<file path="src/rtl/aes_pkg.sv">
// Shared AES decryption helpers: GF(2^8) constant multipliers, state byte
// indexing and the round-stage FSM encoding.
package aes_pkg;

    localparam logic [7:0] AES_POLY = 8'h1b;

    typedef enum logic [1:0] {
        IDLE = 2'd0,
        RUN  = 2'd1,
        DONE = 2'd2
    } state_t;

    function automatic logic [7:0] xtime(input logic [7:0] b);
        return {b[6:0], 1'b0} ^ (b[7] ? AES_POLY : 8'h00);
    endfunction

    function automatic logic [7:0] gf_mul09(input logic [7:0] b);
        logic [7:0] x2, x4, x8;
        x2 = xtime(b);
        x4 = xtime(x2);
        x8 = xtime(x4);
        return x8 ^ b;
    endfunction

    function automatic logic [7:0] gf_mul0b(input logic [7:0] b);
        logic [7:0] x2, x4, x8;
        x2 = xtime(b);
        x4 = xtime(x2);
        x8 = xtime(x4);
        return x8 ^ x2 ^ b;
    endfunction

    function automatic logic [7:0] gf_mul0d(input logic [7:0] b);
        logic [7:0] x2, x4, x8;
        x2 = xtime(b);
        x4 = xtime(x2);
        x8 = xtime(x4);
        return x8 ^ x4 ^ b;
    endfunction

    function automatic logic [7:0] gf_mul0e(input logic [7:0] b);
        logic [7:0] x2, x4, x8;
        x2 = xtime(b);
        x4 = xtime(x2);
        x8 = xtime(x4);
        return x8 ^ x4 ^ x2;
    endfunction

    // MSB position of byte s[r][c] in the row-major 128-bit state
    function automatic int unsigned idx(input int unsigned r, input int unsigned c);
        return 127 - 8 * (4 * r + c);
    endfunction

endpackage

</file>
<file path="src/rtl/inv_mix_column.sv">
// Combinational InvMixColumns of one state column; byte for row 0 sits in
// bits [31:24].
module inv_mix_column
    import aes_pkg::*;
(
    input  logic [31:0] col_in,
    output logic [31:0] col_out
);

    logic [7:0] a0, a1, a2, a3;

    assign a0 = col_in[31:24];
    assign a1 = col_in[23:16];
    assign a2 = col_in[15:8];
    assign a3 = col_in[7:0];

    assign col_out[31:24] = gf_mul0e(a0) ^ gf_mul0b(a1) ^ gf_mul0d(a2) ^ gf_mul09(a3);
    assign col_out[23:16] = gf_mul09(a0) ^ gf_mul0e(a1) ^ gf_mul0b(a2) ^ gf_mul0d(a3);
    assign col_out[15:8]  = gf_mul0d(a0) ^ gf_mul09(a1) ^ gf_mul0e(a2) ^ gf_mul0b(a3);
    assign col_out[7:0]   = gf_mul0b(a0) ^ gf_mul0d(a1) ^ gf_mul09(a2) ^ gf_mul0e(a3);

endmodule

</file>
<file path="src/rtl/inv_mix_columns_iter.sv">
// Iterative AES InvMixColumns, COLS_PER_CYCLE columns per clock, En/Ry handshake.
// Optional macro INV_MIX_BYPASS_EN adds a Bypass input for the final round.
module inv_mix_columns_iter
    import aes_pkg::*;
#(
    parameter int COLS_PER_CYCLE = 1
) (
    input  logic         Clk,
    input  logic         Rst_n,
    input  logic         En,
`ifdef INV_MIX_BYPASS_EN
    input  logic         Bypass,
`endif
    input  logic [127:0] Text,
    output logic         Ry,
    output logic [127:0] ModifiedText
);

    localparam int N = 4 / COLS_PER_CYCLE;
    localparam logic [1:0] STEP = 2'(COLS_PER_CYCLE % 4);

    if (!(COLS_PER_CYCLE == 1 || COLS_PER_CYCLE == 2 || COLS_PER_CYCLE == 4)) begin : g_bad_param
        $error("inv_mix_columns_iter: COLS_PER_CYCLE must be 1, 2 or 4");
    end

    state_t       state, state_nxt;
    logic [1:0]   cnt;
    logic [127:0] work, work_nxt;
    logic [31:0]  col_in  [COLS_PER_CYCLE];
    logic [31:0]  col_out [COLS_PER_CYCLE];
    logic         last;
    logic         bypass_sel;

`ifdef INV_MIX_BYPASS_EN
    assign bypass_sel = Bypass;
`else
    assign bypass_sel = 1'b0;
`endif

    // cnt is always a multiple of COLS_PER_CYCLE, so cnt+k never passes column 3
    always_comb begin
        for (int k = 0; k < COLS_PER_CYCLE; k++) begin
            col_in[k] = '0;
            for (int r = 0; r < 4; r++) begin
                col_in[k][31-8*r -: 8] = work[idx(r, int'(cnt) + k) -: 8];
            end
        end
    end

    for (genvar k = 0; k < COLS_PER_CYCLE; k++) begin : g_col
        inv_mix_column u_col (
            .col_in  (col_in[k]),
            .col_out (col_out[k])
        );
    end

    always_comb begin
        work_nxt = work;
        for (int k = 0; k < COLS_PER_CYCLE; k++) begin
            for (int r = 0; r < 4; r++) begin
                work_nxt[idx(r, int'(cnt) + k) -: 8] = col_out[k][31-8*r -: 8];
            end
        end
    end

    assign last = (({1'b0, cnt} + 3'(COLS_PER_CYCLE)) == 3'd4);
    assign Ry   = (state == DONE);

    always_comb begin
        state_nxt = state;
        unique case (state)
            IDLE:    if (En) state_nxt = bypass_sel ? DONE : RUN;
            RUN:     if (!En) state_nxt = IDLE;
                     else if (last) state_nxt = DONE;
            DONE:    if (!En) state_nxt = IDLE;
            default: state_nxt = IDLE;
        endcase
    end

    always_ff @(posedge Clk or negedge Rst_n) begin
        if (!Rst_n) begin
            state        <= IDLE;
            cnt          <= '0;
            work         <= '0;
            ModifiedText <= '0;
        end else begin
            state <= state_nxt;
            unique case (state)
                IDLE: if (En) begin
                    work <= Text;
                    cnt  <= '0;
                    if (bypass_sel) ModifiedText <= Text;
                end
                RUN: if (En) begin
                    work <= work_nxt;
                    cnt  <= cnt + STEP;
                    if (last) ModifiedText <= work_nxt;
                end
                default: ;
            endcase
        end
    end

    logic unused_n;
    assign unused_n = (N == 0);

endmodule
</file>
<file path="config.mk">
export PLATFORM = ihp-sg13g2
export DESIGN_NAME = inv_mix_columns_iter
export DESIGN_NICKNAME = d
export VERILOG_FILES = /design/src/rtl/aes_pkg.sv /design/src/rtl/inv_mix_column.sv /design/src/rtl/inv_mix_columns_iter.sv
export SDC_FILE = /design/constraint.sdc
export NUM_CORES = 1
export LEC_CHECK = 0
export BUFFER_PORTS_ARGS = -buffer_cell sg13g2_buf_2
export CAP_MARGIN = 30
export CORE_UTILIZATION = 40
export DETAILED_ROUTE_END_ITERATION = 10
export SYNTH_ARGS = -nofsm -noshare
export SYNTH_HDL_FRONTEND = slang
export SYNTH_HIERARCHICAL = 1
export SYNTH_SLANG_ARGS = --single-unit
</file>
<file path="constraint.sdc">
create_clock -name Clk -period 2.9 [get_ports Clk]
set_clock_uncertainty 0.1 [all_clocks]
set_input_delay 0.435 -clock Clk [delete_from_list [all_inputs] [get_ports Clk]]
set_output_delay 0.435 -clock Clk [all_outputs]
set_load 0.02 [all_outputs]
</file>
<file path="ihp-sg13g2_excerpts/config.mk">
# From ihp-sg13g2/config.mk (excerpt)
# The design's config.mk overrides what is set with ?=.
export DONT_USE_CELLS += \
sg13g2_lgcp_1 \
sg13g2_sighold \
sg13g2_slgcp_1 \
sg13g2_dfrbp_2
export CORE_MARGIN ?= 17.5
export PLACE_DENSITY ?= 0.65
export MIN_ROUTING_LAYER    ?= Metal2
export MAX_ROUTING_LAYER    ?= Metal5
</file>
<file path="ihp-sg13g2_excerpts/tech.lef">
# From ihp-sg13g2/lef/sg13g2_tech.lef (excerpt)
LAYER Metal2
  TYPE ROUTING ;
  DIRECTION VERTICAL ;
  PITCH 0.48 ;
  WIDTH 0.20 ;
END Metal2
LAYER Metal3
  TYPE ROUTING ;
  DIRECTION HORIZONTAL ;
  PITCH 0.42 ;
  WIDTH 0.20 ;
END Metal3
LAYER Metal4
  TYPE ROUTING ;
  DIRECTION VERTICAL ;
  PITCH 0.48 ;
  WIDTH 0.20 ;
END Metal4
LAYER Metal5
  TYPE ROUTING ;
  DIRECTION HORIZONTAL ;
  PITCH 0.42 ;
  WIDTH 0.20 ;
END Metal5
# From ihp-sg13g2/lef/sg13g2_stdcell.lef (excerpt)
SITE CoreSite
  CLASS CORE ;
  SIZE 0.48 BY 3.78 ;
END CoreSite
</file>
<file path="ihp-sg13g2_excerpts/setRC.tcl">
# From ihp-sg13g2/setRC.tcl (excerpt)
# kohm/um and pF/um, for estimates until the routed wires are extracted.
set_layer_rc -layer Metal2 -resistance 2.53519E-03 -capacitance 1.69121E-04
set_layer_rc -layer Metal3 -resistance 1.54329E-03 -capacitance 1.82832E-04
set_layer_rc -layer Metal4 -resistance 6.31424E-04 -capacitance 1.66454E-04
set_layer_rc -layer Metal5 -resistance 6.84051E-04 -capacitance 8.57431E-05
set_wire_rc -signal -resistance 2.07259E-03 -capacitance 1.73072E-04
set_wire_rc -clock -resistance 2.48603E-03 -capacitance 1.44812E-04
</file>
<file path="ihp-sg13g2_excerpts/cells.lib">
/* Parts of the Liberty data used for synthesis and timing (excerpt, values as in the source). It
   holds, for a selection of cell families, the type with the most instances after synthesis. It
   also covers part of the worst setup path after synthesis. Some of that path's arcs have their
   delay table, with only the index points near the path's slews and loads. Of an arc's conditions,
   only those that set its delay on the path are kept. Other cells, attributes and tables are
   omitted. */
/* ihp-sg13g2/lib/sg13g2_stdcell_typ_1p20V_25C.lib */
library (sg13g2_stdcell_typ_1p20V_25C) {
  delay_model : table_lookup;
  capacitive_load_unit (1,pf);
  leakage_power_unit : "1pW";
  time_unit : "1ns";
  voltage_unit : "1V";
  nom_temperature : 25;
  nom_voltage : 1.2;
  operating_conditions (sg13g2_stdcell_typ_1p20V_25C) {
    process : 1;
    temperature : 25;
    voltage : 1.2;
  }
  lu_table_template (TIMING_DELAY_7x7ds1) {
    variable_1 : input_net_transition;
    variable_2 : total_output_net_capacitance;
  }
  cell (sg13g2_a221oi_1) {
    area : 14.5152;
    pin (Y) {
      direction : "output";
      function : "!((A1*A2)+(B1*B2)+C1)";
      timing () {
        related_pin : "B2";
        timing_sense : negative_unate;
        timing_type : combinational;
        when : "(A1 * !A2 * B1 * !C1)";
        cell_rise (TIMING_DELAY_7x7ds1) {
          index_1 ("0.0186, 0.0966, 0.174");
          index_2 ("0.001, 0.0234");
          values ( \
            "0.107336, 0.3069", \
            "0.136267, 0.33759", \
            "0.157489, 0.364341" \
          );
        }
      }
    }
    pin (A1) {
      direction : "input";
      capacitance : 0.00296655;
    }
    pin (A2) {
      direction : "input";
      capacitance : 0.00300247;
    }
    pin (B1) {
      direction : "input";
      capacitance : 0.00292453;
    }
    pin (B2) {
      direction : "input";
      capacitance : 0.00302059;
    }
    pin (C1) {
      direction : "input";
      capacitance : 0.0028559;
    }
  }
  cell (sg13g2_buf_2) {
    area : 9.072;
    pin (X) {
      direction : "output";
      function : "A";
      timing () {
        related_pin : "A";
        timing_sense : positive_unate;
        timing_type : combinational;
        cell_rise (TIMING_DELAY_7x7ds1) {
          index_1 ("0.0186, 0.0966, 0.174");
          index_2 ("0.078, 0.1296");
          values ( \
            "0.169967, 0.241918", \
            "0.20844, 0.280341", \
            "0.234213, 0.306203" \
          );
        }
      }
    }
    pin (A) {
      direction : "input";
      capacitance : 0.00261926;
    }
  }
  cell (sg13g2_dfrbpq_1) {
    area : 48.9888;
    cell_leakage_power : 510.516;
    pin (Q) {
      direction : "output";
      function : "IQ";
      timing () {
        related_pin : "CLK";
        timing_sense : non_unate;
        timing_type : rising_edge;
        cell_rise (TIMING_DELAY_7x7ds1) {
          index_1 ("0.0186, 0.0966");
          index_2 ("0.001, 0.0234");
          values ( \
            "0.156312, 0.221556", \
            "0.193883, 0.259702" \
          );
        }
      }
    }
    pin (CLK) {
      direction : "input";
      capacitance : 0.00276968;
    }
    pin (D) {
      direction : "input";
      capacitance : 0.00141962;
    }
    pin (RESET_B) {
      direction : "input";
      capacitance : 0.00508666;
    }
    ff (IQ,IQN) {
      clear : "RESET_B'";
      clocked_on : "CLK";
      next_state : "D";
    }
  }
  cell (sg13g2_inv_1) {
    area : 5.4432;
    cell_leakage_power : 63.0032;
    pin (Y) {
      direction : "output";
      function : "!(A)";
    }
    pin (A) {
      direction : "input";
      capacitance : 0.00286745;
    }
  }
  cell (sg13g2_mux2_1) {
    area : 18.144;
    cell_leakage_power : 246.339;
    pin (X) {
      direction : "output";
      function : "(!S*A0)+(S*A1)";
    }
    pin (A0) {
      direction : "input";
      capacitance : 0.00278055;
    }
    pin (A1) {
      direction : "input";
      capacitance : 0.00288461;
    }
    pin (S) {
      direction : "input";
      capacitance : 0.00505031;
    }
  }
  cell (sg13g2_mux4_1) {
    area : 38.1024;
    pin (X) {
      direction : "output";
      function : "(A0*(!S0*!S1))+(A1*(S0*!S1))+(A2*(!S0*S1))+(A3*(S0*S1))";
      timing () {
        related_pin : "S0";
        timing_sense : negative_unate;
        timing_type : combinational;
        when : "(A2 * !A3 * S1)";
        cell_fall (TIMING_DELAY_7x7ds1) {
          index_1 ("0.174, 0.3294, 0.6408");
          index_2 ("0.001, 0.0234");
          values ( \
            "0.259685, 0.3404", \
            "0.296848, 0.377372", \
            "0.352369, 0.433161" \
          );
        }
      }
    }
    pin (A0) {
      direction : "input";
      capacitance : 0.0027824;
    }
    pin (A1) {
      direction : "input";
      capacitance : 0.00275974;
    }
    pin (A2) {
      direction : "input";
      capacitance : 0.00278105;
    }
    pin (A3) {
      direction : "input";
      capacitance : 0.00284281;
    }
    pin (S0) {
      direction : "input";
      capacitance : 0.00824878;
    }
    pin (S1) {
      direction : "input";
      capacitance : 0.00501805;
    }
  }
  cell (sg13g2_nor2_1) {
    area : 7.2576;
    pin (Y) {
      direction : "output";
      function : "!(A+B)";
      timing () {
        related_pin : "A";
        timing_sense : negative_unate;
        timing_type : combinational;
        cell_fall (TIMING_DELAY_7x7ds1) {
          index_1 ("0.174, 0.3294");
          index_2 ("0.001, 0.0234");
          values ( \
            "0.0665129, 0.158645", \
            "0.0866908, 0.21205" \
          );
        }
      }
    }
    pin (A) {
      direction : "input";
      capacitance : 0.00304068;
    }
    pin (B) {
      direction : "input";
      capacitance : 0.00291906;
    }
  }
  cell (sg13g2_xnor2_1) {
    area : 14.5152;
    cell_leakage_power : 194.767;
    pin (Y) {
      direction : "output";
      function : "!(A^B)";
      timing () {
        related_pin : "B";
        timing_sense : non_unate;
        timing_type : combinational;
        cell_rise (TIMING_DELAY_7x7ds1) {
          index_1 ("0.0186, 0.0966, 0.174, 0.3294");
          index_2 ("0.001, 0.0234");
          values ( \
            "0.04714, 0.18021", \
            "0.0754391, 0.216223", \
            "0.0931871, 0.250497", \
            "0.117208, 0.310498" \
          );
        }
      }
    }
    pin (A) {
      direction : "input";
      capacitance : 0.00562179;
    }
    pin (B) {
      direction : "input";
      capacitance : 0.00508831;
    }
  }
}
</file>
# [Word level (Yosys, flattened, before mapping)]
# Cells that the tools add are included.
# W data, S select, Z words.
[word_totals] reg_bits=260 latch_bits=0 mem_bits_rw=0 romBits=0 inputBits=131 out_inout_bits=129 wordCells=116 mem_count=0
[op_classes] n_addsub=13 mul=0 div=0 magnitude_cmp=0 n_eq_ne=7 n_shift=12 mux=27 bitwise_logic=48 reduce_logical=5
[ops] cell="$shift A8 B34 Y135 const A" count=4
[ops] cell="$shiftx A135 B33 Y8" count=4
[ops] cell="$shiftx A8 B34 Y135" count=4
[ops] cell="$bwmux W128" count=4
[ops] cell="$xor A8 B8 Y8" count=46
[ops] cell="$mux W128" count=2
[ops] cell="$pmux W128 S2" count=1
[ops] cell="$neg A32 Y34" count=4
[ops] cell="$mux W5" count=12
[ops] cell="$sub A7 B8 Y9 const A" count=2
[ops] cell="$xor A8 B5 Y8" count=2
[ops] cell="$mux W2" count=6
[ops] cell="$add A4 B2 Y5 const A" count=2
[ops] cell="$reduce_and A3 Y1" count=3
[ops] cell="$sub A7 B5 Y8 const A" count=1
[ops] cell="$sub A7 B7 Y8 const A" count=1
[ops] cell="$ne A2 B2 Y1 const B" count=3
[ops] cell="$pmux W2 S3" count=1
[ops] cell="$add A3 B2 Y4 const A" count=1
[ops] cell="$pmux W2 S2" count=1
[ops] cell="$add A2 B1 Y3 const B" count=1
[ops] cell="$eq A3 B3 Y1 const B" count=1
[ops] cell="$ne A3 B3 Y1 const B" count=1
[ops] cell="$add A2 B1 Y2 const B" count=1
[ops] cell="4 further kinds" count=4

# [Longest topological paths before layout]
[depth] word_depth=21 ltp_mapped=14 depth_no_buf=9

# [By module]
# The synthesis kept the hierarchy.
[modules_own_cells] module="inv_mix_columns_iter" instances=1 cells_per_inst=1077 area_each_um2=23658.0 seq_area_each_um2=12737.1
[modules_own_cells] module="inv_mix_column" instances=1 cells_per_inst=217 area_each_um2=3138.9 seq_area_each_um2=0.0

# [Worst setup path after synthesis]
# OpenSTA, ideal clock, no wires.
[synth_timing] path_kind="reg2reg" from="register cnt[0]" to="register work[45]" setup_time_ns=0.138 t_arrival_ns=2.306 required_ns=2.662 setup_slack_ns=0.356 stages_incl_launch_ff=14 n_path_buf=4 synth_period_minus_slack_ns=2.544 cell_sequence="dfrbpq_1 > buf_8 > buf_8 > buf_2 > mux4_1 > buf_16 > xnor2_1 > xnor2_1 > xnor2_1 > xnor2_1 > xnor2_1 > xnor2_1 > nor2_1 > a221oi_1"
[synth_lines] item="start, declared" line="inv_mix_columns_iter.sv:27" source="logic [1:0] cnt;"
[synth_lines] item="start signal, assigned" line="inv_mix_columns_iter.sv:96" source="cnt <= cnt + STEP;"
[synth_lines] item="end signal, assigned" line="inv_mix_columns_iter.sv:90" source="work <= Text;"
[synth_lines] item="end signal, assigned" line="inv_mix_columns_iter.sv:95" source="work <= work_nxt;"
[synth_lines] item="end, declared" line="inv_mix_columns_iter.sv:28" source="logic [127:0] work, work_nxt;"

# [The excerpt's cells in the synthesized netlist]
[synth_cells_by_type] cell="dfrbpq_1" count=260 area_um2=12737.1
[synth_cells_by_type] cell="mux2_1" count=224 area_um2=4064.3
[synth_cells_by_type] cell="xnor2_1" count=188 area_um2=2728.9
[synth_cells_by_type] cell="inv_1" count=143 area_um2=778.4
[synth_cells_by_type] cell="a221oi_1" count=128 area_um2=1857.9
[synth_cells_by_type] cell="buf_2" count=39 area_um2=353.8
[synth_cells_by_type] cell="mux4_1" count=32 area_um2=1219.3
[synth_cells_by_type] cell="nor2_1" count=32 area_um2=232.2
[synth_cells_by_type] cell="types not in the excerpt (19)" count=248 area_um2=2825.0
[synth_cells_by_type] cell="all cells" count=1294 area_um2=26796.9

# [Cell delays on the worst setup path before layout]
# OpenSTA, ideal clock, no wires.
[synth_path_start] path_kind="reg2reg" launch_clk_at_ns=0.0000
[synth_arcs] cell="dfrbpq_1" arc="CLK->Q" edge_in_out="rise->rise" input_slew_ns=0.0000 fanout=1 load_cap_pF=0.0087 arc_delay_ns=0.1698
[synth_arcs] cell="buf_8" arc="A->X" edge_in_out="rise->rise" input_slew_ns=0.0467 fanout=5 load_cap_pF=0.0191 arc_delay_ns=0.0766
[synth_arcs] cell="buf_8" arc="A->X" edge_in_out="rise->rise" input_slew_ns=0.0244 fanout=10 load_cap_pF=0.0616 arc_delay_ns=0.0824
[synth_arcs] cell="buf_2" arc="A->X" edge_in_out="rise->rise" input_slew_ns=0.0439 fanout=10 load_cap_pF=0.0983 arc_delay_ns=0.2108
[synth_arcs] cell="mux4_1" arc="S0->X" edge_in_out="rise->fall" input_slew_ns=0.2082 fanout=1 load_cap_pF=0.0168 arc_delay_ns=0.3246
[synth_arcs] cell="buf_16" arc="A->X" edge_in_out="fall->fall" input_slew_ns=0.0825 fanout=6 load_cap_pF=0.0330 arc_delay_ns=0.0992
[synth_arcs] cell="xnor2_1" arc="B->Y" edge_in_out="fall->rise" input_slew_ns=0.0243 fanout=3 load_cap_pF=0.0166 arc_delay_ns=0.1421
[synth_arcs] cell="xnor2_1" arc="A->Y" edge_in_out="rise->rise" input_slew_ns=0.1708 fanout=1 load_cap_pF=0.0051 arc_delay_ns=0.1371
[synth_arcs] cell="xnor2_1" arc="B->Y" edge_in_out="rise->rise" input_slew_ns=0.0868 fanout=4 load_cap_pF=0.0221 arc_delay_ns=0.2034
[synth_arcs] cell="xnor2_1" arc="B->Y" edge_in_out="rise->rise" input_slew_ns=0.2111 fanout=4 load_cap_pF=0.0228 arc_delay_ns=0.2602
[synth_arcs] cell="xnor2_1" arc="A->Y" edge_in_out="rise->rise" input_slew_ns=0.2347 fanout=2 load_cap_pF=0.0108 arc_delay_ns=0.1767
[synth_arcs] cell="xnor2_1" arc="B->Y" edge_in_out="rise->rise" input_slew_ns=0.1380 fanout=6 load_cap_pF=0.0172 arc_delay_ns=0.1933
[synth_arcs] cell="nor2_1" arc="A->Y" edge_in_out="rise->fall" input_slew_ns=0.1808 fanout=3 load_cap_pF=0.0088 arc_delay_ns=0.1002
[synth_arcs] cell="a221oi_1" arc="B2->Y" edge_in_out="fall->rise" input_slew_ns=0.0681 fanout=1 load_cap_pF=0.0014 arc_delay_ns=0.1294
[synth_capture] t_arrival_ns=2.3058 required_ns=2.6615 setup_slack_ns=0.3557

==> results.ini <==
[clocking]
ctsResizeCount=0
clk_pin_slew_ps=30
root_buffer=buf_8
clk_latency_ps=320
numCtsBuffers=42
cts.htree.levels=3
cts_buffer_depth=3
cts_tree=built
clkSinkCount=260

[timing]
fmax_mhz=368.5
rsz0062_at_grt=false
relSlewSlack_pct=80.69
fin_crit_sh_pct=93.58
slew_violations=0
hold_viol=0
tns_ps=0
period_minus_slack_ps=2714
setup_viol=0
worst_pin_slew_ps=484.1
drv_fanout=0

[die]
rows=68
initial_core_util_pct=40.37
die_x_um=293.8
taps=0
ios=260
chipHeight_um=293.8
die_area_um2=86340
core_area_um2=66380

[critical_path]
reg2reg_from=cnt[0]$_DFFE_PN0P_
reg2reg_slack_ps=190
worst_setup_path_end_kind=flop
startpoint=cnt[0]$_DFFE_PN0P_
start_kind=flop
crit_arrival_ps=2770
crit_fanout=8
cp.required_ps=2960
r2r_end=work[100]$_DFFE_PN0P_
reg2reg_depth=10
crit_type=reg2reg

[final_layout]
seqCellArea_um2=12740
syn2layout_area_growth_pct=17.26
diodes=0
fillers=3733
layout_common_cells=buf_2, dfrbpq_1, mux2_1
multi_input_area_um2=11870
final_common_cell=buf_2
finalNetCount=1831
drive_above_1_share_pct=19.93

[detailed_routing]
drtPass1Iterations=6
wl_metal2_um=34520
wl_per_cell_um=41.43
wirelength_um=70690
post-route-drc-count=0
avgViaCountPerCell=6.824
route.metal3.wl_um=33930
route.metal4.wl_um=2230
vias=11640
drtIter0Drc=882
ant_nets=0

[global_routing]
busiest_layer=Metal2
gr-usage-metal2_pct=24.17
grt_max_degree=9
grt_antenna_before_repair=0
grt_pass1_wl_um=100300
grt_overflow=0
metal4_usage_pct=0.009924
grt_use_total_pct=10.42
use_metal3_pct=18.01
first_global_vias=12320

[synthesis]
synth_nets=1425
synth_seq_cells=260
synthSimpleGateAreaFrac_pct=5.904
synth_compound_gate_area_share_pct=7.306
syn_area_per_cell_um2=20.71
synth_mux_area_share_pct=19.72
synthFlopType=dfrbpq_1
synthDistinctLibCells=27
synth_xor_area_share_pct=11.38
ys_seq_area_share_pct=47.53
yosys_warnings=4
postSynthCellCount=1294
netlist_area_um2=26800
synth_comb_area_leader=multiplexers

[run_status]
outcome=finished clean

[hold_path]
hold_path_depth=2
min_to=work[37]$_DFFE_PN0P_
holdCritStartpoint=work[37]$_DFFE_PN0P_
hold_class=reg2reg

[job]
cap_viol_max_count=0

[placed_design]
port_buffers=259
gp_congestion=0.5298
post-dp-hpwl_um=56470

## Yosys cell counts, types with 4 or more instances
| cell type | instances | share of area [%] |
|---|---|---|
| dfrbpq_1 | 260 | 48 |
| mux2_1 | 224 | 15 |
| xnor2_1 | 188 | 10 |
| inv_1 | 143 | 2.9 |
| a221oi_1 | 128 | 6.9 |
| nor3_1 | 128 | 4.3 |
| buf_2 | 39 | 1.3 |
| mux4_1 | 32 | 4.6 |
| nor2_1 | 32 | 0.87 |
| buf_1 | 25 | 0.68 |
| buf_4 | 23 | 1.2 |
| xor2_1 | 22 | 1.2 |
| buf_8 | 21 | 1.8 |
| a21o_1 | 5 | 0.24 |
| nor2_2 | 5 | 0.20 |
| nand2b_1 | 4 | 0.14 |
## through the flow
stage                     hold WS [ps]  cells  worst slack [ps]  area [um^2]  util, %
after floorplan                  178.8   1294             355.7        26800        -
after global placement           191.2   1640             117.4        29240    44.06
after detailed placement         197.7   1640             21.19        29240    44.06
after CTS                        201.5   1690             13.92        31280    47.13
after global routing             200.8   1706             10.31        31420    47.34
final                            207.9   1706             186.1        31420    47.34
## kinds of logic (layout without fill, tap and decap cells)
group                     after synthesis  after routing
buffers and inverters                 252            664
xor gates and xnor gates              210            210
DFF                                   260            260
muxes                                 256            256
and+or+nand+nor                       179            179
AOI/OAI and AO/OA                     137            137
## what timing repair did
action                                  4_1_cts  5_1_grt
endpoints found under the setup margin        0       20
hold endpoints to repair                      0        0
setup buffers                                 0       16
hold buffers                                  0        0
## critical path, cell delays in order (launching register included)
cell,delay [ps]
dfrbpq_1,270
buf_4,210
buf_1,190
mux4_1,350
xnor2_1,220
xnor2_1,220
xor2_1,190
xnor2_1,140
xnor2_1,310
nor2_1,170
a221oi_1,190
## worst max-delay path by stage
stage / end / slack, ps
finish: work[100]$_DFFE_PN0P_ / 190
global route: work[68]$_DFFE_PN0P_ / 10
CTS: work[10]$_DFFE_PN0P_ / 10
detailed placement: work[10]$_DFFE_PN0P_ / 20
global placement: work[10]$_DFFE_PN0P_ / 120
floorplan: work[45]$_DFFE_PN0P_ / 360
## metal layers
layer   up-vias  share of wire (%)
Metal1     5651                  -
Metal2     5640                 49
Metal3      348                 48
Metal4        2                3.2
Metal5        -             0.0085
## flip-flops by register name (all words and copies together), names as in the netlist
signal        count
work            128
ModifiedText    128
cnt               2
state             2
## layout make-up
| cell class | count | area share, % |
|---|---|---|
| sequential | 260 | 40.54 |
| clock buffer | 49 | 6.450 |
| inverter | 143 | 2.477 |
| timing repair buffer | 471 | 12.72 |
| clock inverter | 1 | 0.03465 |
| multi-input combinational | 782 | 37.78 |
Power is left out: the tool's default activity adds up to more than one toggle a clock period on the data nets, which glitch-free logic cannot reach.
